==> config.mk <==
export PLATFORM = ihp-sg13g2
export DESIGN_NAME = fpu_add_align_unit
export DESIGN_NICKNAME = d
export VERILOG_FILES = /design/src/rtl/fpu_add_align_unit.sv
export SDC_FILE = /design/constraint.sdc
export NUM_CORES = 1
export LEC_CHECK = 0
export ABC_AREA = 1
export BUFFER_PORTS_ARGS = -buffer_cell sg13g2_buf_2
export CORE_AREA = 25 25 190 193
export DETAILED_ROUTE_END_ITERATION = 10
export DIE_AREA = 0 0 215 218
export GPL_TIMING_DRIVEN = 0
export PLACE_DENSITY = 0.78
export SLEW_MARGIN = 20
export SYNTH_ARGS = -nofsm -noshare
export SYNTH_HDL_FRONTEND = slang
export SYNTH_SLANG_ARGS = --single-unit
==> constraint.sdc <==
create_clock -name i_clk -period 4 [get_ports i_clk]
set_input_delay 0.2 -clock i_clk [delete_from_list [all_inputs] [get_ports i_clk]]
set_output_delay 0.2 -clock i_clk [all_outputs]
set_load 0.005 [all_outputs]
==> src/rtl/fpu_add_align_unit.sv <==
// ---------------------------------------------------------------------------
// fpu_add_align_unit
//
// Pre-add alignment stage of the FP32 adder datapath. Unpacks two IEEE-754
// single-precision operands, orders them by magnitude and right-shifts the
// smaller mantissa by the exponent difference, producing guard/round/sticky
// bits for the downstream add/sub, LOPD and normalize stages.
// Two-stage pipeline with a valid/ready handshake on both sides.
//
// Ports:
//   i_clk, i_rst_n   clock (rising edge), asynchronous active-low reset
//   i_valid/o_ready  upstream handshake for an operand pair
//   i_operand_a/b    FP32 operands
//   i_sub            1 = A-B, 0 = A+B
//   o_valid/i_ready  downstream handshake for the aligned result
//   o_exponent       larger operand's effective exponent
//   o_sign_big       sign of the larger-magnitude operand (B sign flipped on sub)
//   o_eff_sub        big and small signs differ
//   o_swap           B had the larger magnitude
//   o_mant_big       larger mantissa including hidden bit
//   o_mant_small     aligned smaller mantissa {24 bits, G, R, S}
//   o_special        either operand has an all-ones exponent (Inf/NaN)
// ---------------------------------------------------------------------------
module fpu_add_align_unit #(
  parameter int SIZE_DATA = 32,
  parameter int SIZE_EXP  = 8,
  parameter int SIZE_MAN  = 24,
  parameter int SIZE_EXT  = 27
) (
  input  logic                 i_clk,
  input  logic                 i_rst_n,
  input  logic                 i_valid,
  output logic                 o_ready,
  input  logic [SIZE_DATA-1:0] i_operand_a,
  input  logic [SIZE_DATA-1:0] i_operand_b,
  input  logic                 i_sub,
  output logic                 o_valid,
  input  logic                 i_ready,
  output logic [SIZE_EXP-1:0]  o_exponent,
  output logic                 o_sign_big,
  output logic                 o_eff_sub,
  output logic                 o_swap,
  output logic [SIZE_MAN-1:0]  o_mant_big,
  output logic [SIZE_EXT-1:0]  o_mant_small,
  output logic                 o_special
);

  localparam int SIZE_FRAC = SIZE_MAN - 1;
  localparam int SIZE_GRS  = SIZE_EXT - SIZE_MAN;
  localparam int SIZE_MAG  = SIZE_EXP + SIZE_MAN;
  localparam logic [SIZE_EXP-1:0] EXT_LIMIT = SIZE_EXP'(SIZE_EXT);
  localparam logic [SIZE_EXP-1:0] EXP_ONE   = SIZE_EXP'(1);

  // Subnormals and zero use an effective exponent of 1 with hidden bit 0.
  function automatic logic [SIZE_EXP-1:0] eff_exp(input logic [SIZE_EXP-1:0] e);
    return (e == '0) ? EXP_ONE : e;
  endfunction

  // Right-shift {m, GRS=000} by d; every bit pushed past the LSB is folded
  // into the sticky position so rounding downstream stays exact.
  function automatic logic [SIZE_EXT-1:0] align_shift(
    input logic [SIZE_MAN-1:0] m,
    input logic [SIZE_EXP-1:0] d
  );
    logic [SIZE_EXT-1:0] ext;
    logic [SIZE_EXT-1:0] shifted;
    logic [SIZE_EXT-1:0] lost_mask;
    logic                sticky;
    ext       = {m, {SIZE_GRS{1'b0}}};
    lost_mask = '0;
    if (d >= EXT_LIMIT) begin
      shifted = '0;
      sticky  = |ext;
    end else begin
      shifted   = ext >> d;
      lost_mask = ~({SIZE_EXT{1'b1}} << d);
      sticky    = |(ext & lost_mask);
    end
    return {shifted[SIZE_EXT-1:1], shifted[0] | sticky};
  endfunction

  // Unpack
  logic                sign_a, sign_b;
  logic [SIZE_EXP-1:0] exp_a, exp_b, eexp_a, eexp_b;
  logic [SIZE_MAN-1:0] mant_a, mant_b;
  logic [SIZE_MAG-1:0] mag_a, mag_b;

  always_comb begin
    sign_a = i_operand_a[SIZE_DATA-1];
    sign_b = i_operand_b[SIZE_DATA-1] ^ i_sub;
    exp_a  = i_operand_a[SIZE_DATA-2 -: SIZE_EXP];
    exp_b  = i_operand_b[SIZE_DATA-2 -: SIZE_EXP];
    eexp_a = eff_exp(exp_a);
    eexp_b = eff_exp(exp_b);
    mant_a = {(exp_a != '0), i_operand_a[SIZE_FRAC-1:0]};
    mant_b = {(exp_b != '0), i_operand_b[SIZE_FRAC-1:0]};
    mag_a  = {eexp_a, mant_a};
    mag_b  = {eexp_b, mant_b};
  end

  // Order by magnitude; ties keep A as the big operand.
  logic                swap_d;
  logic [SIZE_EXP-1:0] exp_big_d, exp_small_d, diff_d;
  logic [SIZE_MAN-1:0] mant_big_d, mant_small_d;
  logic                sign_big_d, eff_sub_d, special_d;

  always_comb begin
    swap_d       = (mag_b > mag_a);
    exp_big_d    = swap_d ? eexp_b : eexp_a;
    exp_small_d  = swap_d ? eexp_a : eexp_b;
    mant_big_d   = swap_d ? mant_b : mant_a;
    mant_small_d = swap_d ? mant_a : mant_b;
    sign_big_d   = swap_d ? sign_b : sign_a;
    eff_sub_d    = sign_a ^ sign_b;
    special_d    = (&exp_a) | (&exp_b);
    diff_d       = exp_big_d - exp_small_d;
  end

  // Pipeline control
  logic vld_p1_q, vld_p2_q;
  logic s2_adv, s1_adv, accept;

  always_comb begin
    s2_adv  = !vld_p2_q || i_ready;
    s1_adv  = vld_p1_q && s2_adv;
    o_ready = i_rst_n && (!vld_p1_q || s2_adv);
    accept  = i_valid && o_ready;
  end

  // ---- stage 1: unpacked, ordered operands ----
  logic                swap_p1_q, sign_big_p1_q, eff_sub_p1_q, special_p1_q;
  logic [SIZE_EXP-1:0] exp_big_p1_q, diff_p1_q;
  logic [SIZE_MAN-1:0] mant_big_p1_q, mant_small_p1_q;

  always_ff @(posedge i_clk or negedge i_rst_n) begin
    if (!i_rst_n) begin
      vld_p1_q        <= 1'b0;
      swap_p1_q       <= 1'b0;
      sign_big_p1_q   <= 1'b0;
      eff_sub_p1_q    <= 1'b0;
      special_p1_q    <= 1'b0;
      exp_big_p1_q    <= '0;
      diff_p1_q       <= '0;
      mant_big_p1_q   <= '0;
      mant_small_p1_q <= '0;
    end else begin
      if (accept) begin
        vld_p1_q        <= 1'b1;
        swap_p1_q       <= swap_d;
        sign_big_p1_q   <= sign_big_d;
        eff_sub_p1_q    <= eff_sub_d;
        special_p1_q    <= special_d;
        exp_big_p1_q    <= exp_big_d;
        diff_p1_q       <= diff_d;
        mant_big_p1_q   <= mant_big_d;
        mant_small_p1_q <= mant_small_d;
      end else if (s1_adv) begin
        vld_p1_q <= 1'b0;
      end
    end
  end

  // ---- stage 2: aligned small mantissa, drives the outputs ----
  logic                swap_p2_q, sign_big_p2_q, eff_sub_p2_q, special_p2_q;
  logic [SIZE_EXP-1:0] exp_p2_q;
  logic [SIZE_MAN-1:0] mant_big_p2_q;
  logic [SIZE_EXT-1:0] mant_small_p2_q;
  logic [SIZE_EXT-1:0] aligned_d;

  always_comb begin
    aligned_d = align_shift(mant_small_p1_q, diff_p1_q);
  end

  always_ff @(posedge i_clk or negedge i_rst_n) begin
    if (!i_rst_n) begin
      vld_p2_q        <= 1'b0;
      swap_p2_q       <= 1'b0;
      sign_big_p2_q   <= 1'b0;
      eff_sub_p2_q    <= 1'b0;
      special_p2_q    <= 1'b0;
      exp_p2_q        <= '0;
      mant_big_p2_q   <= '0;
      mant_small_p2_q <= '0;
    end else if (s2_adv) begin
      vld_p2_q <= vld_p1_q;
      if (vld_p1_q) begin
        swap_p2_q       <= swap_p1_q;
        sign_big_p2_q   <= sign_big_p1_q;
        eff_sub_p2_q    <= eff_sub_p1_q;
        special_p2_q    <= special_p1_q;
        exp_p2_q        <= exp_big_p1_q;
        mant_big_p2_q   <= mant_big_p1_q;
        mant_small_p2_q <= aligned_d;
      end
    end
  end

  assign o_valid      = vld_p2_q;
  assign o_exponent   = exp_p2_q;
  assign o_sign_big   = sign_big_p2_q;
  assign o_eff_sub    = eff_sub_p2_q;
  assign o_swap       = swap_p2_q;
  assign o_mant_big   = mant_big_p2_q;
  assign o_mant_small = mant_small_p2_q;
  assign o_special    = special_p2_q;

endmodule

==> ihp-sg13g2_excerpts/config.mk <==
# Some lines of ihp-sg13g2/config.mk
# The design's config.mk overrides what is set with ?=.
export DONT_USE_CELLS += \
sg13g2_lgcp_1 \
sg13g2_sighold \
sg13g2_slgcp_1 \
sg13g2_dfrbp_2
export IO_PLACER_V ?= Metal2
export IO_PLACER_H ?= Metal3
export MIN_ROUTING_LAYER    ?= Metal2
export MAX_ROUTING_LAYER    ?= Metal5
==> ihp-sg13g2_excerpts/tech.lef <==
# Some lines of ihp-sg13g2/lef/sg13g2_tech.lef
LAYER Metal1
  TYPE ROUTING ;
  DIRECTION HORIZONTAL ;
  PITCH 0.42 ;
  WIDTH 0.16 ;
END Metal1
LAYER Metal2
  TYPE ROUTING ;
  DIRECTION VERTICAL ;
  PITCH 0.48 ;
  WIDTH 0.20 ;
END Metal2
LAYER Metal3
  TYPE ROUTING ;
  DIRECTION HORIZONTAL ;
  PITCH 0.42 ;
  WIDTH 0.20 ;
END Metal3
LAYER Metal4
  TYPE ROUTING ;
  DIRECTION VERTICAL ;
  PITCH 0.48 ;
  WIDTH 0.20 ;
END Metal4
LAYER Metal5
  TYPE ROUTING ;
  DIRECTION HORIZONTAL ;
  PITCH 0.42 ;
  WIDTH 0.20 ;
END Metal5
# Some lines of ihp-sg13g2/lef/sg13g2_stdcell.lef
SITE CoreSite
  CLASS CORE ;
  SIZE 0.48 BY 3.78 ;
END CoreSite
==> ihp-sg13g2_excerpts/setRC.tcl <==
# Some lines of ihp-sg13g2/setRC.tcl
# kohm/um and pF/um, for estimates until the routed wires are extracted.
set_layer_rc -layer Metal2 -resistance 2.53519E-03 -capacitance 1.69121E-04
set_layer_rc -layer Metal3 -resistance 1.54329E-03 -capacitance 1.82832E-04
set_layer_rc -layer Metal4 -resistance 6.31424E-04 -capacitance 1.66454E-04
set_layer_rc -layer Metal5 -resistance 6.84051E-04 -capacitance 8.57431E-05
set_wire_rc -signal -resistance 2.07259E-03 -capacitance 1.73072E-04
set_wire_rc -clock -resistance 2.48603E-03 -capacitance 1.44812E-04
==> ihp-sg13g2_excerpts/cells.lib <==
/* Parts of the Liberty data used for synthesis and timing (excerpt, values as in the source).
   Cells: for some kinds of gate, the type with the most instances after synthesis (run 1). Some
   cells of the worst setup path after layout (run 1) are included. Some of that path's arcs have
   their delay table, in full. Everything else is left out. */
/* ihp-sg13g2/lib/sg13g2_stdcell_typ_1p20V_25C.lib */
library (sg13g2_stdcell_typ_1p20V_25C) {
  delay_model : table_lookup;
  capacitive_load_unit (1,pf);
  leakage_power_unit : "1pW";
  time_unit : "1ns";
  voltage_unit : "1V";
  nom_temperature : 25;
  nom_voltage : 1.2;
  operating_conditions (sg13g2_stdcell_typ_1p20V_25C) {
    process : 1;
    temperature : 25;
    voltage : 1.2;
  }
  lu_table_template (TIMING_DELAY_7x7ds1) {
    variable_1 : input_net_transition;
    variable_2 : total_output_net_capacitance;
  }
  cell (sg13g2_a21oi_1) {
    area : 9.072;
    cell_leakage_power : 114.477;
    pin (Y) {
      direction : "output";
      function : "!((A1*A2)+B1)";
      max_capacitance : 0.3;
    }
    pin (A1) {
      direction : "input";
      capacitance : 0.00301392;
    }
    pin (A2) {
      direction : "input";
      capacitance : 0.00304949;
    }
    pin (B1) {
      direction : "input";
      capacitance : 0.00287829;
    }
  }
  cell (sg13g2_buf_2) {
    area : 9.072;
    pin (X) {
      direction : "output";
      function : "A";
      max_capacitance : 0.6;
      timing () {
        related_pin : "A";
        timing_sense : positive_unate;
        timing_type : combinational;
        cell_rise (TIMING_DELAY_7x7ds1) {
          index_1 ("0.0186, 0.0966, 0.174, 0.3294, 0.6408, 1.263, 2.5074");
          index_2 ("0.001, 0.0468, 0.078, 0.1296, 0.216, 0.36, 0.6");
          values ( \
            "0.0560683, 0.126202, 0.169967, 0.241918, 0.362315, 0.562233, 0.895548", \
            "0.0935084, 0.164723, 0.20844, 0.280341, 0.400506, 0.601202, 0.934418", \
            "0.117733, 0.190429, 0.234213, 0.306203, 0.42641, 0.626761, 0.960431", \
            "0.152792, 0.229717, 0.272788, 0.344359, 0.46425, 0.664215, 0.997503", \
            "0.200937, 0.287749, 0.330368, 0.401223, 0.520785, 0.719891, 1.05289", \
            "0.26609, 0.368462, 0.411913, 0.48229, 0.601108, 0.800279, 1.13212", \
            "0.354724, 0.48041, 0.528316, 0.600564, 0.719995, 0.917843, 1.24889" \
          );
        }
      }
    }
    pin (A) {
      direction : "input";
      capacitance : 0.00261926;
    }
  }
  cell (sg13g2_dfrbpq_1) {
    area : 48.9888;
    cell_leakage_power : 510.516;
    pin (Q) {
      direction : "output";
      function : "IQ";
      max_capacitance : 0.3;
    }
    pin (CLK) {
      direction : "input";
      capacitance : 0.00276968;
    }
    pin (D) {
      direction : "input";
      capacitance : 0.00141962;
    }
    pin (RESET_B) {
      direction : "input";
      capacitance : 0.00508666;
    }
    ff (IQ,IQN) {
      clear : "RESET_B'";
      clocked_on : "CLK";
      next_state : "D";
    }
  }
  cell (sg13g2_inv_1) {
    area : 5.4432;
    cell_leakage_power : 63.0032;
    pin (Y) {
      direction : "output";
      function : "!(A)";
      max_capacitance : 0.3;
      timing () {
        related_pin : "A";
        timing_sense : negative_unate;
        timing_type : combinational;
        cell_rise (TIMING_DELAY_7x7ds1) {
          index_1 ("0.0186, 0.0966, 0.174, 0.3294, 0.6408, 1.263, 2.5074");
          index_2 ("0.001, 0.0234, 0.039, 0.0648, 0.108, 0.18, 0.3");
          values ( \
            "0.0205647, 0.0848969, 0.128137, 0.199515, 0.318905, 0.518173, 0.849492", \
            "0.0398334, 0.127379, 0.172342, 0.243951, 0.363448, 0.563548, 0.894211", \
            "0.0494593, 0.16103, 0.211237, 0.285953, 0.405855, 0.604919, 0.93662", \
            "0.06145, 0.213087, 0.276414, 0.363301, 0.491278, 0.693125, 1.02497", \
            "0.0755205, 0.288689, 0.374069, 0.487653, 0.64212, 0.86334, 1.20383", \
            "0.0904964, 0.386189, 0.508826, 0.663145, 0.869187, 1.1435, 1.52963", \
            "0.103076, 0.507299, 0.680755, 0.904929, 1.19043, 1.56201, 2.05537" \
          );
        }
      }
    }
    pin (A) {
      direction : "input";
      capacitance : 0.00286745;
    }
  }
  cell (sg13g2_nand2_1) {
    area : 7.2576;
    cell_leakage_power : 81.2456;
    pin (Y) {
      direction : "output";
      function : "!(A*B)";
      max_capacitance : 0.3;
    }
    pin (A) {
      direction : "input";
      capacitance : 0.00288593;
    }
    pin (B) {
      direction : "input";
      capacitance : 0.00297812;
    }
  }
  cell (sg13g2_nor2b_1) {
    area : 9.072;
    pin (Y) {
      direction : "output";
      function : "!(A+!B_N)";
      max_capacitance : 0.3;
      timing () {
        related_pin : "B_N";
        timing_sense : positive_unate;
        timing_type : combinational;
        cell_rise (TIMING_DELAY_7x7ds1) {
          index_1 ("0.0186, 0.0966, 0.174, 0.3294, 0.6408, 1.263, 2.5074");
          index_2 ("0.001, 0.0234, 0.039, 0.0648, 0.108, 0.18, 0.3");
          values ( \
            "0.0718906, 0.203199, 0.292994, 0.441362, 0.689935, 1.10338, 1.79305", \
            "0.105429, 0.236985, 0.327056, 0.475574, 0.724119, 1.13847, 1.82787", \
            "0.126989, 0.258726, 0.348764, 0.49739, 0.746092, 1.15988, 1.85035", \
            "0.15766, 0.290193, 0.380441, 0.529099, 0.777586, 1.19165, 1.88131", \
            "0.199678, 0.335331, 0.425212, 0.574097, 0.822785, 1.23694, 1.92687", \
            "0.257633, 0.399417, 0.489182, 0.638048, 0.887326, 1.3009, 1.99071", \
            "0.33249, 0.488753, 0.578974, 0.728364, 0.977157, 1.39116, 2.08124" \
          );
        }
      }
    }
    pin (A) {
      direction : "input";
      capacitance : 0.00292348;
    }
    pin (B_N) {
      direction : "input";
      capacitance : 0.00226593;
    }
  }
  cell (sg13g2_o21ai_1) {
    area : 9.072;
    cell_leakage_power : 126.64;
    pin (Y) {
      direction : "output";
      function : "!((A1+A2)*B1)";
      max_capacitance : 0.3;
    }
    pin (A1) {
      direction : "input";
      capacitance : 0.00337155;
    }
    pin (A2) {
      direction : "input";
      capacitance : 0.0033406;
    }
    pin (B1) {
      direction : "input";
      capacitance : 0.00320963;
    }
  }
}
-- Cells and area after synthesis (run 1), for the excerpt's cell types
- cells by type (cell type ; number ; area of all instances (um2)):
    o21ai_1 ; 230 ; 2086.6
    inv_1 ; 167 ; 909.0
    nand2_1 ; 158 ; 1146.7
    dfrbpq_1 ; 133 ; 6515.5
    a21oi_1 ; 115 ; 1043.3
    nor2b_1 ; 5 ; 45.4
    other types (23) ; 314 ; 2900.5
    all cells ; 1122 ; 14647.0

-- Slew, load and delay along the final worst setup path (run 1)
Loads are pin plus wire capacitance. Wire resistance can move a delay away from a plain table lookup.
- kind: input to register
- arrival at the input port: 0.2000 ns
- arcs (cell type ; arc ; edges ; wire delay to the input (ns) ; input slew (ns) ; output load (pF) ; arc delay (ns) ; arrival at the output (ns)):
    buf_2 ; A to X ; rise to rise ; 0.0001 ; 0.0001 ; 0.0042 ; 0.0521 ; 0.2522
    buf_1 ; A to X ; rise to rise ; 0.0000 ; 0.0200 ; 0.0433 ; 0.1700 ; 0.4222
    buf_1 ; A to X ; rise to rise ; 0.0002 ; 0.1813 ; 0.0379 ; 0.2124 ; 0.6348
    buf_1 ; A to X ; rise to rise ; 0.0002 ; 0.1604 ; 0.0443 ; 0.2249 ; 0.8600
    buf_1 ; A to X ; rise to rise ; 0.0007 ; 0.1857 ; 0.0514 ; 0.2507 ; 1.1114
    buf_1 ; A to X ; rise to rise ; 0.0001 ; 0.2141 ; 0.0508 ; 0.2547 ; 1.3663
    nor2b_1 ; B_N to Y ; rise to rise ; 0.0002 ; 0.2120 ; 0.0087 ; 0.1798 ; 1.5463
    nand2_1 ; A to Y ; rise to fall ; 0.0000 ; 0.0922 ; 0.0056 ; 0.0743 ; 1.6207
    buf_1 ; A to X ; fall to fall ; 0.0001 ; 0.0544 ; 0.0242 ; 0.1252 ; 1.7460
    buf_1 ; A to X ; fall to fall ; 0.0002 ; 0.0813 ; 0.0460 ; 0.1851 ; 1.9314
    inv_1 ; A to Y ; fall to rise ; 0.0009 ; 0.1472 ; 0.0099 ; 0.0871 ; 2.0194
    buf_1 ; A to X ; rise to rise ; 0.0001 ; 0.0693 ; 0.0195 ; 0.1259 ; 2.1453
    buf_1 ; A to X ; rise to rise ; 0.0001 ; 0.0874 ; 0.0539 ; 0.2294 ; 2.3747
    buf_1 ; A to X ; rise to rise ; 0.0022 ; 0.2239 ; 0.0238 ; 0.1818 ; 2.5587
    buf_1 ; A to X ; rise to rise ; 0.0001 ; 0.1042 ; 0.0477 ; 0.2183 ; 2.7771
    o21ai_1 ; A2 to Y ; rise to fall ; 0.0012 ; 0.1990 ; 0.0080 ; 0.1178 ; 2.8961
- arrival: 2.8962 ns
- required time: 4.2344 ns
- setup slack: 1.3381 ns

==> metrics.md, run 1 <==
| Metric | Value |
|---|---|
| CP max stage delay | `0.25 ns` |
| Leakage Power | `0.691 uW` |
| Critical Path Start Type | `input pin` |
| Mapped Avg Cell Area | `13.1 um^2` |
| Die Footprint | `0.0469 mm^2` |
| Vias in the first global route | `8488` |
| Initial DRC Count | `691` |
| Register area share after synthesis | `44.5%` |
| Crit path kind | `input pin to flop` |
| Outcome | `complete, but fails checks` |
| Top cell type's share of synthesized area | `44.5%` |
| Final period util | `66.5%` |
| Post-synth top flop | `dfrbpq_1` |
| # Taps | `0` |
| # rows | `44` |
| Via count | `8710` |
| Worst-path clk slew | `0.03 ns` |
| CTS max path bufs | `3` |
| Die Ht | `218 um` |
| First-pass GRT wire length | `57800 um` |
| Post-synth top area cell | `dfrbpq_1` |
| WL/cell | `27.4 um` |
| Die Span X | `215 um` |
| Power Dens Cells | `273 mW/mm^2` |
| Count of cell types in the netlist | `29` |
| Cell area after synthesis | `0.0146 mm^2` |
| Switching share of power | `24.4%` |
| Register share of total power | `45.8%` |
| Net Sw Power | `1200 uW` |
| Max-cap viol count | `0` |
| Pins over their fanout limit | `1` |
| Worst-skew pair later-pin latency | `0.38 ns` |
| Vias/cell | `6.28` |
| Failing checks | `max-fanout violations` |
| Largest net degree at the start of global routing | `17` |
| Tot GR Track Use | `10.8%` |
| PortBufs | `132` |
| Setup Viol. Count Final | `0` |
| Dpl cell area | `0.0164 mm^2` |
| Final hold vios | `0` |
| # diodes | `0` |
| Slowest cell on crit path | `buf_1` |
| H-tree depth | `5` |
| Clock power share | `34.3%` |
| Design Area, Final | `0.0180 mm^2` |
| Post-CTS setup buffer count | `0` |
| Final TNS setup | `0 ns` |
| Post-detail-place hpwl | `30800 um` |
| Layout Nets | `1454` |
| # DRC | `0` |
| YS warnings | `1` |
| GPL Wtd Cong | `0.530` |
| Root buf cell | `buf_8` |
| CP most frequent cell | `buf_1` |
| Most instantiated cells after synthesis | `o21ai_1, inv_1, nand2_1, dfrbpq_1, a21oi_1` |
| Tmin final | `2.66 ns` |
| Worst VDD drop | `7.71 mV` |
| Hold-fix buffers, CTS | `0` |
| DR pass1 iterations | `5` |
| Final wirelength | `38100 um` |
| Final antenna-violating net count | `0` |
| Power Internal | `3710 uW` |
| Rel. slew slack | `87.4%` |
| Seq cells post-synth | `133` |
| Initial antenna violation count | `0` |
| Crit path cell chain | `buf_2, buf_1, buf_1, buf_1, buf_1, buf_1, nor2b_1, nand2_1, buf_1, buf_1, inv_1, buf_1, buf_1, buf_1, buf_1, o21ai_1` |
| Worst Path Arrival | `2.90 ns` |
| Share of layout cells above drive strength 1 | `15.0%` |
| Required time worst endpoint | `4.23 ns` |
| # IOs | `134` |
| Max frequency | `376 MHz` |
| Area grow syn2layout | `22.6%` |
| Max FO, Critical Path | `8` |
| CTS tree | `built` |
| GRT Residual Overflow | `0` |
| Actual slew at the worst max-slew pin | `0.317 ns` |
| Clock skew | `0.0154 ns` |
| Cells after Synth | `1122` |
| CTS Buf Count | `49` |
| Final Max Tran Viols | `0` |
| Synthesized Nets | `1191` |
| Min-delay worst type | `input pin to flop` |
| Top cells by area, synth | `dfrbpq_1, o21ai_1, nand2_1, a21oi_1, inv_1` |
| Count leader, synth | `o21ai_1` |
| Unrepaired setup endpoints after global routing | `false` |
| Core area | `0.0273 mm^2` |
| Endpoint class of the critical path | `flop` |
| Clock sinks | `133` |
| CTS resizes | `0` |
| Initial Util | `53.6%` |
| Comb pwr share | `19.9%` |
## metal layers
layer   track usage, %  wire (um)  vias to the layer above
Metal1               -          -                     4324
Metal2            26.1      18000                     3971
Metal3            17.3      17000                      413
Metal4           0.519       3060                        2
Metal5               0          0                        -
## layout by cell type (no fill, tap or decap), types with 10 or more instances in the layout
cell type	n
o21ai_1	230
inv_1	172
nand2_1	158
buf_1	136
dfrbpq_1	133
buf_2	132
a21oi_1	115
nor2_1	100
buf_8	35
nand3_1	29
nand2b_1	20
a22oi_1	18
buf_16	16
nand2_2	14
nor3_1	13
mux2_1	11
nand4_1	10
## cell type report
type                            count  area, um^2
Timing Repair Buffer              212        1780
Buffer                             58         454
Fill cell                        1439        9350
Multi-Input combinational cell    762        6740
Clock inverter                      5        27.2
Sequential cell                   133        6520
Inverter                          169         934
Clock buffer                       49        1500
## path summary, 6_finish.rpt
| kind | start | endpoint | slack, ns | cells past startpoint |
|---|---|---|---|---|
| worst max-delay path | i_rst_n | mant_big_p1_q[7]$_DFFE_PN0P_ | 1.34 | 16 |
| worst max register to register | diff_p1_q[5]$_DFFE_PN0P_ | o_mant_small[0]$_DFFE_PN0P_ | 1.77 | 10 |
| worst min register to register | o_mant_small[12]$_DFFE_PN0P_ | o_mant_small[12]$_DFFE_PN0P_ | 0.28 | 2 |
| max in group asynchronous | i_rst_n | o_exponent[4]$_DFFE_PN0P_ | 2.83 | 6 |
| worst min-delay path | i_ready | o_valid$_DFFE_PN0P_ | 0.05 | 3 |
| min in group asynchronous | i_rst_n | o_mant_small[5]$_DFFE_PN0P_ | 0.35 | 3 |
## per-stage QoR
stage          setup slack, ns  util, %  instances  power (uW)  hold WS, ns
2_1_floorplan             2.11        -       1122        2800        0.268
3_3_place_gp              1.06     58.0       1254        3170        0.276
3_5_place_dp              1.01     60.2       1334        3220        0.278
4_1_cts                   1.36     65.8       1388        4910       0.0326
5_1_grt                   1.12     65.8       1388        5110       0.0323
6_report                  1.34     65.8       1388        4910       0.0503
## power groups by stage
stage	logic (uW)	clock network, uW	registers, uW
2_1_floorplan	551	0	2250
3_3_place_gp	905	0	2260
3_5_place_dp	962	0	2260
4_1_cts	972	1690	2250
5_1_grt	1090	1760	2270
6_report	978	1680	2250
## sequential cells by signal, indices dropped and copies added (netlist names)
name,count
swap_p1_q,1
o_mant_big,24
vld_p1_q,1
o_swap,1
o_eff_sub,1
o_mant_small,27
mant_small_p1_q,24
eff_sub_p1_q,1
mant_big_p1_q,24
sign_big_p1_q,1
exp_big_p1_q,8
diff_p1_q,8
o_exponent,8
o_sign_big,1
o_special,1
special_p1_q,1
o_valid,1
## logic make-up (layout without fill, tap and decap cells)
group / Yosys count / after routing / synth area share (%)
AOI/OAI and AO/OA: 368 / 368 / 23.2
xor gates and xnor gates: 9 / 9 / 0.892
buffers and inverters: 227 / 493 / 9.48
DFF: 133 / 133 / 44.5
muxes: 11 / 11 / 1.36
and+or+nand+nor: 374 / 374 / 20.6
## critical path, delay by kind of cell
family / cells / cell delay, ns
AOI/OAI and AO/OA: 1 / 0.12
and+or+nand+nor: 2 / 0.25
buffers and inverters: 13 / 2.32
(Power assumes the default switching activity.)
==> run 2: changes to the inputs <==
Settings changed: ABC_AREA 1 to 0, CORE_AREA 25 25 190 193 to 25 25 196 199, DIE_AREA 0 0 215 218 to 0 0 221 224, PLACE_DENSITY 0.78 to 0.77.
Clock period 4 ns to 2.76 ns, I/O delays scaled along.
==> run 2 against run 1 <==
  * The flow still finishes with violations (max-fanout violations)
  * Critical path depth up 3
  * Global-route usage fell by 0.70 points
  * Non-clock buffer count is 14 higher
  * Synthesized cell count decreased by 15%
  * Combinational power is 98% higher
  * Wire length shrank 0.46%
  * Synthesized area is 7.8% higher
  * Utilization decreased by 0.21 points
  * Hold slack got worse by 0.0068 ns
  * Via count fell by 9.2%
  * Total power increased by 60%
  * Critical path type unchanged
  * Largest power group unchanged
==> metrics.md, run 2 <==
| Metric | Value |
|---|---|
| Vias in the first global route | `7980` |
| Most frequent cells in the layout | `mux2_1, buf_1, dfrbpq_1` |
| Count leader, synth | `mux2_1` |
| CP max stage delay | `0.25 ns` |
| DR pass1 iterations | `5` |
| Worst-skew pair later-pin latency | `0.37 ns` |
| Clock sinks | `133` |
| Worst r2r src | `diff_p1_q[0]$_DFFE_PN0P_` |
| H-tree depth | `5` |
| Final antenna-violating net count | `0` |
| Actual slew at the worst max-slew pin | `0.340 ns` |
| Fillcell total | `1442` |
| GPL Wtd Cong | `0.534` |
| Endpoint class of the critical path | `flop` |
| Layout Nets | `1277` |
| Die Ht | `224 um` |
| Final period util | `93.5%` |
| CTS tree | `built` |
| Switching share of power | `24.1%` |
| WL/cell | `31.3 um` |
| Max frequency | `387 MHz` |
| CTS max path bufs | `3` |
| Top cell type's share of synthesized area | `41.3%` |
| # DRC | `0` |
| Cells after Synth | `959` |
| Required time worst endpoint | `3.00 ns` |
| YS warnings | `1` |
| Initial DRC Count | `627` |
| Final worst slack | `0.178 ns` |
| Max reg flops | `27` |
| Failing checks | `max-fanout violations` |
| Final wirelength | `37900 um` |
| Worst-path clk slew | `0.02 ns` |
| Register area share after synthesis | `41.3%` |
| Slowest cell on crit path | `or4_1` |
| Top cells by area, synth | `dfrbpq_1, mux2_1, o21ai_1, nand2_1, buf_1` |
| Hold path startpoint | `i_operand_b[18]` |
| Pre-CTS setup slack | `-0.366 ns` |
| Crit path cell chain | `buf_8, buf_1, or4_1, o21ai_1, o21ai_1, buf_2, a221oi_1, nor3_1, or2_1, o21ai_1, buf_4, buf_2, buf_1, buf_4, buf_2, buf_2, buf_1, o21ai_1, mux2_1` |
| Worst Path Arrival | `2.83 ns` |
| CTS Buf Count | `49` |
| Core area | `0.0290 mm^2` |
| Outcome | `complete, but fails checks` |
| Power Dens Cells | `414 mW/mm^2` |
| Commonest non-fill, non-tap cell in the layout | `mux2_1` |
| # IOs | `134` |
| Area grow syn2layout | `20.3%` |
| Net Sw Power | `1890 uW` |
| GRT Residual Overflow | `0` |
| Die Span X | `221 um` |
| # Taps | `0` |
| Post-synth top area cell | `dfrbpq_1` |
| Min-delay worst type | `input pin to flop` |
| Tot Pwr | `7860 uW` |
| Critical Path Start Type | `input pin` |
| PortBufs | `116` |
| Worst VDD drop | `8.62 mV` |
| Layer with the highest usage | `Metal2` |
| Leakage Power | `0.759 uW` |
| Register share of total power | `44.5%` |
| Clock power share | `30.9%` |
| Unrepaired setup endpoints after global routing | `false` |
| Rel. slew slack | `86.4%` |
| Max-cap viol count | `0` |
| Comb pwr share | `24.7%` |
| Via count | `7911` |
| Global Route Metal3 Usage | `15.7%` |
| Setup Viol. Count Final | `0` |
| Clock skew | `0.0137 ns` |
| Metal4 Usage GRT | `0.236%` |
| Post-detail-place hpwl | `29900 um` |
| Final Max Tran Viols | `0` |
| Final hold vios | `0` |
| Vias/cell | `6.53` |
| Die Footprint | `0.0495 mm^2` |
| Mapped Avg Cell Area | `16.5 um^2` |
| Synthesized Nets | `1028` |
| Power Internal | `5970 uW` |
| First-pass GRT wire length | `57500 um` |
| Share of layout cells above drive strength 1 | `16.0%` |
| Largest net degree at the start of global routing | `17` |
| Cell area after synthesis | `0.0158 mm^2` |
| # rows | `45` |
| CP startpoint | `i_operand_a[29]` |
| Max FO, Critical Path | `8` |
| Post-synth top flop | `dfrbpq_1` |
| Most instantiated cells after synthesis | `mux2_1, dfrbpq_1, o21ai_1, nand2_1, buf_1` |
| Root buf cell | `buf_8` |
| Tot GR Track Use | `10.1%` |
| Initial antenna violation count | `0` |
| Crit path kind | `input pin to flop` |
| Pins over their fanout limit | `1` |
| Count of cell types in the netlist | `34` |
| Final TNS setup | `0 ns` |
| Grt Metal2 use | `25.3%` |
| Initial Util | `54.5%` |
| Tmin final | `2.58 ns` |
| Seq cells post-synth | `133` |
| # diodes | `0` |
==> run 2: cell types whose count changed in the layout (fill, tap and decap cells not counted), sizes merged, moves of 17 or more <==
cell,before,now
mux2,11,175
nor2,107,50
nor2b,6,23
nand2,172,88
a21oi,115,49
o21ai,230,99
inv,174,46
==> run 2: logic make-up (layout without fill, tap and decap cells) <==
group           Yosys count  in the layout  share of synthesized area, %
compound gates          184            184                          11.4
xor+xnor                 30             30                          2.76
buf+inv                 127            379                          6.22
flops                   133            133                          41.3
mux                     181            181                          21.6
simple gates            304            304                          16.8
==> run 2: layer usage <==
metal,routed length [um],share of wire (%),vias to the layer above
Metal5,12,0.032,-
Metal4,2120,5.6,2
Metal3,16400,43,320
Metal2,19400,51,3635
Metal1,-,-,3954
==> run 2: layout make-up <==
| cell class | instances | area, um^2 | area share, % |
|---|---|---|---|
| Sequential cell | 133 | 6520 | 34.3 |
| Buffer | 86 | 758 | 3.99 |
| Clock inverter | 5 | 27.2 | 0.143 |
| Timing Repair Buffer | 198 | 1680 | 8.83 |
| Multi-Input combinational cell | 699 | 8300 | 43.7 |
| Clock buffer | 49 | 1500 | 7.92 |
| Inverter | 41 | 223 | 1.17 |
==> run 2: worst max-delay path: cells and delay by family <==
| family | cells | cell delay, ns |
|---|---|---|
| buffers and inverters | 10 | 1.43 |
| AOI/OAI and AO/OA | 5 | 0.61 |
| and+or+nand+nor | 3 | 0.51 |
| muxes | 1 | 0.13 |
==> run 2: worst paths after layout <==
kind	slack, ns	to	cells after the start
max in group asynchronous	1.79	o_mant_big[23]$_DFFE_PN0P_	5
min reg2reg	0.28	o_mant_small[21]$_DFFE_PN0P_	2
max	0.18	mant_small_p1_q[19]$_DFFE_PN0P_	19
max reg2reg	0.73	o_mant_small[7]$_DFFE_PN0P_	12
min	0.04	mant_small_p1_q[18]$_DFFE_PN0P_	3
min in group asynchronous	0.16	o_exponent[4]$_DFFE_PN0P_	2
==> run 2: what timing repair did <==
item | in CTS | in global routing
endpoints found under the setup margin | 0 | 9
endpoints found under the hold margin | 2 | 0
hold buffers | 3 | 0
gates resized for setup | 0 | 1
setup buffers | 0 | 4
==> run 2: through the flow <==
step                cell area [um^2]  hold slack, ns  std cells  util (%)
global placement               16800           0.272       1075      58.1
CTS                            19000         0.00839       1207      65.4
global route                   19000          0.0283       1211      65.6
floorplan                      15800           0.235        959         -
detailed placement             17400           0.277       1150      60.0
finish                         19000          0.0435       1211      65.6
==> run 2: power by group through the flow <==
stage	clock network (uW)	logic, uW	registers, uW
2_1_floorplan	0	1210	3460
5_1_grt	2540	2120	3540
3_3_place_gp	0	1820	3500
6_report	2430	1940	3500
3_5_place_dp	0	1910	3510
4_1_cts	2440	1930	3500
==> run 3: changes to the inputs <==
Settings changed: CORE_AREA 25 25 196 199 to 20 20 261 144, DIE_AREA 0 0 221 224 to 0 0 281 164.
==> run 3 against run 2 <==
  * The flow still finishes with violations (max-fanout violations)
  * Cell area down 0.32%
  * Final cell count down 0.50%
  * Critical path depth unchanged
  * Non-clock buffer count down 6
  * Hold slack worse by 0.024 ns
  * Register-to-register slack worse by 0.03 ns
  * Critical endpoint is now mant_big_p1_q[18]$_DFFE_PN0P_
  * Maximum frequency down 3.4%
  * Sequential share of layout area up 0.11 points
  * Clock skew down 0.0057 ns
  * Total power up 1.2%
  * Utilization down 0.44 points
==> metrics.md, run 3 (synthesis results as in run 2) <==
| Metric | Value |
|---|---|
| Outcome | `complete, but fails checks` |
| Failing checks | `max-fanout violations` |
| Commonest non-fill, non-tap cell in the layout | `mux2_1` |
| # DRC | `0` |
| Tmin final | `2.67 ns` |
| Final worst slack | `0.0880 ns` |
| Die Ht | `164 um` |
| H-tree depth | `5` |
| Worst-path clk slew | `0.02 ns` |
| Area grow syn2layout | `19.9%` |
| Layout Nets | `1271` |
| Pre-CTS setup slack | `-0.491 ns` |
| Post-detail-place hpwl | `32300 um` |
| Clock skew | `0.00803 ns` |
| Core area | `0.0291 mm^2` |
| Pins over their fanout limit | `1` |
| Actual slew at the worst max-slew pin | `0.405 ns` |
| GRT Residual Overflow | `0` |
| Worst-skew pair later-pin latency | `0.37 ns` |
| First-pass GRT wire length | `60700 um` |
| GPL Wtd Cong | `0.561` |
| # Taps | `0` |
| # diodes | `0` |
| Max reg flops | `27` |
| Final Max Tran Viols | `0` |
| R2r worst-path depth | `12` |
| Share of layout cells above drive strength 1 | `16.2%` |
| Crit path kind | `input pin to flop` |
| # rows | `32` |
| Final wirelength | `40500 um` |
| Max frequency | `374 MHz` |
| # IOs | `134` |
| DR pass1 iterations | `5` |
| CTS tree | `built` |
| CTS Buf Count | `49` |
| Worst Path Arrival | `2.89 ns` |
| Tot Pwr | `7950 uW` |
| Clock sinks | `133` |
| Power Dens Cells | `420 mW/mm^2` |
| Final hold vios | `0` |
| Tot GR Track Use | `11.5%` |
| Rel. slew slack | `83.8%` |
| Initial Util | `54.3%` |
| Hold Slack | `0.0198 ns` |
| PortBufs | `116` |
| Design Area, Final | `0.0189 mm^2` |
| Leakage Power | `0.775 uW` |
| Via count | `8053` |
| Final antenna-violating net count | `0` |
| Most frequent cells in the layout | `mux2_1, buf_1, dfrbpq_1` |
| Die Footprint | `0.0461 mm^2` |
| Critical Path Start Type | `input pin` |
| Required time worst endpoint | `2.98 ns` |
| Vias/cell | `6.68` |
| Largest net degree at the start of global routing | `17` |
| Root buf cell | `buf_8` |
| Hold path depth | `3` |
| Endpoint class of the critical path | `flop` |
| Initial antenna violation count | `0` |
| Die Span X | `281 um` |
| Dpl cell area | `0.0174 mm^2` |
| Final period util | `96.8%` |
| Initial DRC Count | `605` |
| Unrepaired setup endpoints after global routing | `false` |
| Worst VDD drop | `6.43 mV` |
| Vias in the first global route | `8407` |
| WL/cell | `33.6 um` |
| Max-cap viol count | `0` |
| Min-delay worst type | `input pin to flop` |
| CTS max path bufs | `3` |
| Setup Viol. Count Final | `0` |
| Max FO, Critical Path | `8` |
==> run 3: cell types whose count changed in the layout (fill, tap and decap cells not counted), sizes merged <==
cell	previous run	this run
buf	330	326
dlygate4sd3	3	1
==> run 3: final timing paths <==
path	start	endpoint	slack, ns
min	i_operand_a[31]	eff_sub_p1_q$_DFFE_PN0P_	0.02
max	i_operand_b[25]	mant_big_p1_q[18]$_DFFE_PN0P_	0.09
min in group asynchronous	i_rst_n	o_mant_small[8]$_DFFE_PN0P_	0.19
max in group asynchronous	i_rst_n	mant_big_p1_q[11]$_DFFE_PN0P_	1.80
max reg2reg	diff_p1_q[1]$_DFFE_PN0P_	o_mant_small[0]$_DFFE_PN0P_	0.70
min reg2reg	o_mant_small[23]$_DFFE_PN0P_	o_mant_small[23]$_DFFE_PN0P_	0.28
==> run 3: final cells by class <==
cell class	instances	area [um^2]
multi-input combinational	699	8300
sequential	133	6520
inverter	41	223
clock inverter	5	27.2
buffer	86	758
clock buffer	49	1500
timing repair buffer	192	1620
fill	1421	10100
==> run 3: critical path: stages <==
cell and delay (ns):
buf_4 0.08, buf_1 0.19, nor3_1 0.11, a21oi_2 0.20
o21ai_1 0.11, buf_2 0.13, a221oi_1 0.19, nor3_1 0.13
or2_1 0.14, o21ai_1 0.11, buf_4 0.14, buf_2 0.10
buf_2 0.17, buf_4 0.16, buf_2 0.21, buf_2 0.17
buf_2 0.17, a21oi_1 0.11, o21ai_1 0.14
==> run 3: through the flow <==
stage	util [%]	TNS, ns	cells
final	65.1	0	1205
after global routing	65.1	0	1205
after CTS	65.1	0	1205
after detailed placement	59.8	-6.62	1149
after global placement	57.9	-0.0866	1075
after floorplan	-	0	959
==> run 3: power breakdown <==
part / internal [uW] / switching, uW
clock: 1720 / 742
sequential: 3300 / 190
combinational: 952 / 1050
total: 5970 / 1980
==> run 3: layer usage <==
metal	vias up	wire, um	track usage (%)
Metal3	342	20200	21.0
Metal2	3722	18000	24.7
Metal5	-	717	0.448
Metal1	3939	-	-
Metal4	50	1590	0.204
==> run 3: what timing repair did <==
item                                    in CTS  in global routing
hold buffers                                 1                  0
gates resized for setup                      1                  2
endpoints found under the setup margin       7                  8
setup buffers                                1                  0
endpoints found under the hold margin        1                  0
